--- config.mk ---
export PLATFORM = ihp-sg13g2
export DESIGN_NAME = slab_hit_reducer_flat
export DESIGN_NICKNAME = d
export VERILOG_FILES = /design/src/rtl/slab_hit_reducer_pkg.sv /design/src/rtl/slab_hit_reducer_if.sv /design/src/rtl/slab_hit_reducer_fp_order_lt.sv /design/src/rtl/slab_hit_reducer.sv /design/src/flat_wrapper.sv
export SDC_FILE = /design/constraint.sdc
export NUM_CORES = 1
export LEC_CHECK = 0
export BUFFER_PORTS_ARGS = -buffer_cell sg13g2_buf_2
export CAP_MARGIN = 0
export CORE_MARGIN = 20
export CORE_UTILIZATION = 30
export CTS_CLUSTER_DIAMETER = 200
export DETAILED_ROUTE_END_ITERATION = 10
export PLACE_DENSITY = 0.52
export RECOVER_POWER = 100
export SLEW_MARGIN = 20
export SYNTH_ARGS = -nofsm -noshare
export SYNTH_HDL_FRONTEND = slang
export SYNTH_SLANG_ARGS = --single-unit
--- constraint.sdc ---
create_clock -name clk -period 2.08 [get_ports clk]
set_input_delay 0.312 -clock clk [delete_from_list [all_inputs] [get_ports clk]]
set_output_delay 0.312 -clock clk [all_outputs]
set_load 0.05 [all_outputs]
--- src/rtl/slab_hit_reducer_pkg.sv ---
// slab_hit_reducer shared types and field layout.
// FloPoCo word: {exc[1:0], sign, exponent||fraction}.
package slab_hit_reducer_pkg;

  localparam int DEF_WIDTH = 14;
  localparam int DEF_AXES  = 3;

  // Field positions as offsets below the word MSB
  localparam int EXC_LO_OFS = 1;
  localparam int SGN_OFS    = 2;
  localparam int MAG_OFS    = 3;

  typedef enum logic [1:0] {
    EXC_ZERO = 2'b00,
    EXC_NORM = 2'b01,
    EXC_INF  = 2'b10,
    EXC_NAN  = 2'b11
  } exc_e;

  typedef enum logic [1:0] {
    ACCUM  = 2'd0,
    DECIDE = 2'd1,
    OUT    = 2'd2
  } state_e;

endpackage

--- src/rtl/slab_hit_reducer_if.sv ---
// Axis-beat input and result output handshakes
// for the slab hit reducer.
interface slab_hit_reducer_if
  import slab_hit_reducer_pkg::*;
#(
  parameter int width = DEF_WIDTH
) ();

  logic             in_valid;
  logic             in_ready;
  logic [width:0]   t_near;
  logic [width:0]   t_far;
  logic             out_valid;
  logic             out_ready;
  logic             hit;
  logic [width:0]   t_enter;
  logic [width:0]   t_exit;

  modport master (
    output in_valid,
    output t_near,
    output t_far,
    output out_ready,
    input  in_ready,
    input  out_valid,
    input  hit,
    input  t_enter,
    input  t_exit
  );

  modport slave (
    input  in_valid,
    input  t_near,
    input  t_far,
    input  out_ready,
    output in_ready,
    output out_valid,
    output hit,
    output t_enter,
    output t_exit
  );

endinterface

--- src/rtl/slab_hit_reducer_fp_order_lt.sv ---
// Strict less-than on FloPoCo words; NaN on
// either side compares false, signed zeros tie.
module fp_order_lt
  import slab_hit_reducer_pkg::*;
#(
  parameter int width = DEF_WIDTH
) (
  input  logic [width:0] a,
  input  logic [width:0] b,
  output logic           lt
);

  localparam int MH = width - MAG_OFS;

  exc_e          ea;
  exc_e          eb;
  logic          sa;
  logic          sb;
  logic [MH:0]   ma;
  logic [MH:0]   mb;
  logic [2:0]    ra;
  logic [2:0]    rb;
  logic          any_nan;

  // Class rank: -inf < -norm < zero < +norm < +inf
  function automatic logic [2:0] rank(
    input exc_e e,
    input logic s
  );
    logic [2:0] r;
    r = 3'd2;
    case (e)
      EXC_NORM: r = s ? 3'd1 : 3'd3;
      EXC_INF:  r = s ? 3'd0 : 3'd4;
      default:  r = 3'd2;
    endcase
    return r;
  endfunction

  assign ea = exc_e'(a[width -: 2]);
  assign eb = exc_e'(b[width -: 2]);
  assign sa = a[width - SGN_OFS];
  assign sb = b[width - SGN_OFS];
  assign ma = a[MH:0];
  assign mb = b[MH:0];
  assign ra = rank(ea, sa);
  assign rb = rank(eb, sb);
  assign any_nan = (ea == EXC_NAN)
                 | (eb == EXC_NAN);

  always_comb begin
    lt = 1'b0;
    priority case (1'b1)
      any_nan:         lt = 1'b0;
      (ra != rb):      lt = (ra < rb);
      (ea == EXC_NORM): lt = sa ? (ma > mb)
                                : (ma < mb);
      default:         lt = 1'b0;
    endcase
  end

endmodule

--- src/rtl/slab_hit_reducer.sv ---
// Reduces per-axis slab intervals to t_enter/t_exit
// and a hit flag for one ray against one AABB.
module slab_hit_reducer
  import slab_hit_reducer_pkg::*;
#(
  parameter int width = DEF_WIDTH,
  parameter int AXES  = DEF_AXES
) (
  input  logic               clk,
  input  logic               rst,
  slab_hit_reducer_if.slave  bus
);

  localparam int CW = (AXES > 1) ? $clog2(AXES) : 1;
  localparam logic [CW-1:0] LAST = CW'(AXES - 1);
  localparam logic [width:0] ZERO_W = '0;

  state_e          state_q;
  state_e          state_d;
  logic [CW-1:0]   cnt_q;
  logic [CW-1:0]   cnt_d;
  logic            nan_q;
  logic            nan_d;
  logic            hit_q;
  logic            hit_d;
  logic [width:0]  enter_q;
  logic [width:0]  enter_d;
  logic [width:0]  exit_q;
  logic [width:0]  exit_d;

  logic            near_gt;
  logic            far_lt;
  logic            exit_lt_enter;
  logic            exit_neg;
  logic            nan_in;
  logic            accept;

  fp_order_lt #(.width(width)) u_lt_enter (
    .a  (enter_q),
    .b  (bus.t_near),
    .lt (near_gt)
  );

  fp_order_lt #(.width(width)) u_lt_exit (
    .a  (bus.t_far),
    .b  (exit_q),
    .lt (far_lt)
  );

  fp_order_lt #(.width(width)) u_lt_cross (
    .a  (exit_q),
    .b  (enter_q),
    .lt (exit_lt_enter)
  );

  fp_order_lt #(.width(width)) u_lt_zero (
    .a  (exit_q),
    .b  (ZERO_W),
    .lt (exit_neg)
  );

  assign nan_in = (bus.t_near[width -: 2] == EXC_NAN)
                | (bus.t_far[width -: 2]  == EXC_NAN);
  assign accept = bus.in_valid
                & (state_q == ACCUM);

  always_comb begin
    state_d = state_q;
    cnt_d   = cnt_q;
    nan_d   = nan_q;
    hit_d   = hit_q;
    enter_d = enter_q;
    exit_d  = exit_q;
    unique case (state_q)
      ACCUM: begin
        if (accept) begin
          if (cnt_q == '0) begin
            enter_d = bus.t_near;
            exit_d  = bus.t_far;
            nan_d   = nan_in;
          end else begin
            if (near_gt) enter_d = bus.t_near;
            if (far_lt)  exit_d  = bus.t_far;
            nan_d = nan_q | nan_in;
          end
          if (cnt_q == LAST) begin
            cnt_d   = '0;
            state_d = DECIDE;
          end else begin
            cnt_d = cnt_q + CW'(1);
          end
        end
      end
      DECIDE: begin
        hit_d   = ~nan_q & ~exit_lt_enter & ~exit_neg;
        state_d = OUT;
      end
      OUT: begin
        if (bus.out_ready) state_d = ACCUM;
      end
      default: state_d = ACCUM;
    endcase
  end

  always_ff @(posedge clk or posedge rst) begin
    if (rst) begin
      state_q <= ACCUM;
      cnt_q   <= '0;
      nan_q   <= 1'b0;
      hit_q   <= 1'b0;
      enter_q <= '0;
      exit_q  <= '0;
    end else begin
      state_q <= state_d;
      cnt_q   <= cnt_d;
      nan_q   <= nan_d;
      hit_q   <= hit_d;
      enter_q <= enter_d;
      exit_q  <= exit_d;
    end
  end

  assign bus.in_ready  = (state_q == ACCUM);
  assign bus.out_valid = (state_q == OUT);
  assign bus.hit       = hit_q;
  assign bus.t_enter   = enter_q;
  assign bus.t_exit    = exit_q;

endmodule
--- src/flat_wrapper.sv ---
// flat-port wrapper written by rule: the top's interface ports become plain ports
module slab_hit_reducer_flat import slab_hit_reducer_pkg::*;
#(
  parameter int width = DEF_WIDTH,
  parameter int AXES  = DEF_AXES
)
  (clk, rst, bus_in_valid, bus_t_near, bus_t_far, bus_out_ready, bus_in_ready, bus_out_valid, bus_hit, bus_t_enter, bus_t_exit);
  slab_hit_reducer_if #(.width(width)) bus_i ();
  input  logic clk;
  input  logic rst;
  input wire logic [$bits(bus_i.in_valid)-1:0] bus_in_valid;
  input wire logic [$bits(bus_i.t_near)-1:0] bus_t_near;
  input wire logic [$bits(bus_i.t_far)-1:0] bus_t_far;
  input wire logic [$bits(bus_i.out_ready)-1:0] bus_out_ready;
  output wire logic [$bits(bus_i.in_ready)-1:0] bus_in_ready;
  output wire logic [$bits(bus_i.out_valid)-1:0] bus_out_valid;
  output wire logic [$bits(bus_i.hit)-1:0] bus_hit;
  output wire logic [$bits(bus_i.t_enter)-1:0] bus_t_enter;
  output wire logic [$bits(bus_i.t_exit)-1:0] bus_t_exit;
  assign bus_i.in_valid = bus_in_valid;
  assign bus_i.t_near = bus_t_near;
  assign bus_i.t_far = bus_t_far;
  assign bus_i.out_ready = bus_out_ready;
  assign bus_in_ready = bus_i.in_ready;
  assign bus_out_valid = bus_i.out_valid;
  assign bus_hit = bus_i.hit;
  assign bus_t_enter = bus_i.t_enter;
  assign bus_t_exit = bus_i.t_exit;
  slab_hit_reducer #(.width(width), .AXES(AXES)) u_core (.clk(clk), .rst(rst), .bus(bus_i));
endmodule
==> flow_summary.yaml <==
finish:
  finalInstanceArea_um2: 6730
  fin_nets: 572
  n_antenna_cell: 0
  mostFrequentLayoutCells: "buf_1 (83), nand2_1 (57), dfrbpq_1 (36)"
  drive_above_1_share_pct: 11.7
  fin_util_pct: 33.3
  final_common_cell: "buf_1"
  area_delta_synth_final_pct: 6.80
min_path:
  hold_end: "u_core.nan_q"
  hp-class: "flop to flop"
  hold_path_depth: 2
  hp-start: "u_core.nan_q"
cts:
  clkSinkCount: 36
  clk_pin_slew_ns: 0.03
  ctsResizeCount: 0
  ctsHoldBuffers: 0
  cts-root-buf: "buf_8"
  clockBufferDepth: 2
  clock_latency_ns: 0.18
  cts_tree: "built"
  numCtsBuffers: 9
  h-tree-depth: 3
  postCtsSetupBuffers: 0
worst_setup_path:
  max_stage_delay_ns: 0.29
  cp_slowest_cell: "dfrbpq_1"
  crit_path_end_kind: "flop"
  arrival_ns: 1.90
  path_max_fanout: 7
  criticalPathCategory: "flop to flop"
  cp.required_ns: 2.14
  r2r-end: "u_core.bus.t_enter[6]"
  r2r_start: "u_core.bus.t_enter[8]"
  reg2reg_slack_ns: 0.24
  cpMostUsedCell: "a221oi_1"
  crit_chain: "xor2_1, nor4_1, nand4_1, a21oi_2, nor3_1, a221oi_1, buf_1, a221oi_1, nand2_1"
  reg2regPathDepth: 9
  startpoint_type: "flop"
power_and_ir_drop:
  power.total_mw: 4.77
  vdd_drop_max_mv: 6.57
  power_density_nw_per_um2: 710
  power_leakage_nw: 858
logic_synthesis:
  synth_area_per_cell_um2: 13.7
  yosysTopAreaCell: "dfrbpq_1"
  synth_area_um2: 6300
  ys_types: 37
  syn_inst: 461
  syn_nets: 495
  synth.yosys.warnings: 1
  yosysSeqAreaShare_pct: 28.0
  synthFlopType: "dfrbpq_1"
  synth_area_leaders: "dfrbpq_1 (28%), nand2_1 (6.5%), a221oi_1 (5.5%)"
  synth-seq-cells: 36
  synth.top_cell.area_share_pct: 28.0
detailed_routing:
  drcViolationCount: 0
  routedWlPerCell_um: 28.8
  routed_wl_um: 15600
  firstDrtPassIters: 4
  vias: 3507
  via_per_inst: 6.49
  drtIter0Drc: 210
  ant_nets: 0
floorplanning:
  initial_core_util_pct: 31.2
  die_height_um: 185
  die_area_um2: 34200
  die_x_um: 185
  coreArea_um2: 20200
  rows: 37
  io_pins: 67
  nWellTaps: 0
placed_design:
  portBuffers: 66
  place.gp.congestion: 0.496
  placed_area_um2: 6580
  dp_hpwl_um: 12400
global_route:
  grt_pass1_wl_um: 23900
  grt_overflow: 0
  grt_max_degree: 9
  grt_pass1_vias: 3613
  antenna_found_initial: 0
  grt_usage_pct: 6.19
timing:
  fin_crit_ns: 1.84
  rsz0062_at_grt: "no"
  drv_fanout: 0
  worst_pin_slew_ns: 0.385
  setup_violations: 0
  setup_tns_ns: 0
  hold_viol: 0
  final_max_slew_viol_count: 0
  finalClockSkew_ns: 0.00459
  fin_crit_sh_pct: 88.5
  max_freq_mhz: 543
  maxSlewHeadroom_pct: 84.6
outcome:
  outcome: "complete, no violations"
job:
  cap_violations: 0
[power breakdown]
part / switching, mW / internal [mW]
clock: 0.220 / 0.323
sequential: 0.310 / 1.37
combinational: 1.61 / 0.945
total: 2.13 / 2.64
[per-stage QoR]
step	cells	hold WS (ns)	worst slack [ns]
finish	540	0.289	0.240
global route	540	0.307	0.0615
CTS	540	0.291	0.302
detailed placement	527	0.284	0.233
global placement	527	0.273	0.259
floorplan	461	0.263	0.427
[final cells by class]
type | count | area [µm²]
inverter | 20 | 109
clock buffer | 9 | 212
fill | 1417 | 13500
multi-input combinational | 355 | 3720
clock inverter | 4 | 21.8
sequential | 36 | 1760
timing repair buffer | 116 | 902
[how the worst max path moves through the flow]
stage                                startpoint                    end  slack (ns)  cells past startpoint
after detailed placement          bus_t_near[5]  u_core.bus.t_enter[6]        0.23                     10
after CTS                  u_core.bus.t_exit[6]   u_core.bus.t_exit[6]        0.30                      9
after floorplan            u_core.bus.t_exit[7]   u_core.bus.t_exit[2]        0.43                     11
final                     u_core.bus.t_enter[8]  u_core.bus.t_enter[6]        0.24                      9
after global placement            bus_t_near[9]  u_core.bus.t_enter[4]        0.26                     10
after global routing      u_core.bus.t_enter[8]  u_core.bus.t_enter[5]        0.06                      9
[worst max-delay path: cells and delay by family (launching register included)]
| kind | cells | cell delay [ns] |
|---|---|---|
| simple gates | 4 | 0.63 |
| xor+xnor | 1 | 0.13 |
| flops | 1 | 0.29 |
| compound gates | 3 | 0.47 |
| buf+inv | 1 | 0.22 |
[cell usage after synthesis, types with 2 or more instances]
cell type,instances
mux2_1,7
and2_1,2
a22oi_1,7
a221oi_1,24
nor2b_2,3
buf_2,8
nand2_1,56
buf_1,19
nor4_2,4
or4_1,2
nand3b_1,3
o21ai_1,24
or2_1,5
xor2_1,11
and4_1,5
dfrbpq_1,36
nor4_1,6
nand3_1,23
xnor2_1,9
buf_4,10
nand2_2,11
buf_8,12
nor2_2,2
nand2b_1,27
a21oi_1,18
inv_1,20
nor3_1,11
and3_1,8
a21o_1,18
nand2b_2,2
nand4_1,32
nor2_1,12
nor2b_1,20
[state kept, by name, summed over array words and instances (netlist names)]
signal              flops
u_core.bus.hit          1
u_core.bus.t_enter     15
u_core.bus.t_exit      15
u_core.cnt_q            2
u_core.nan_q            1
u_core.state_q          2
[cell families (layout without fill, tap and decap cells)]
| kind of cell | count (synthesis) | in the layout | synth area share [%] |
|---|---|---|---|
| xor gates and xnor gates | 20 | 20 | 4.61 |
| buffers and inverters | 70 | 149 | 12.6 |
| DFF | 36 | 36 | 28.0 |
| AOI/OAI and AO/OA | 92 | 92 | 16.6 |
| muxes | 7 | 7 | 2.02 |
| and+or+nand+nor | 236 | 236 | 36.1 |
[routing by layer]
| layer | track usage (%) | vias up | wire length [µm] |
|---|---|---|---|
| Metal5 | 0 | - | 0 |
| Metal2 | 15.1 | 1602 | 7910 |
| Metal3 | 10.2 | 82 | 7240 |
| Metal4 | 0 | 0 | 401 |
| Metal1 | - | 1823 | - |
Power figures use the tool's default switching activity.
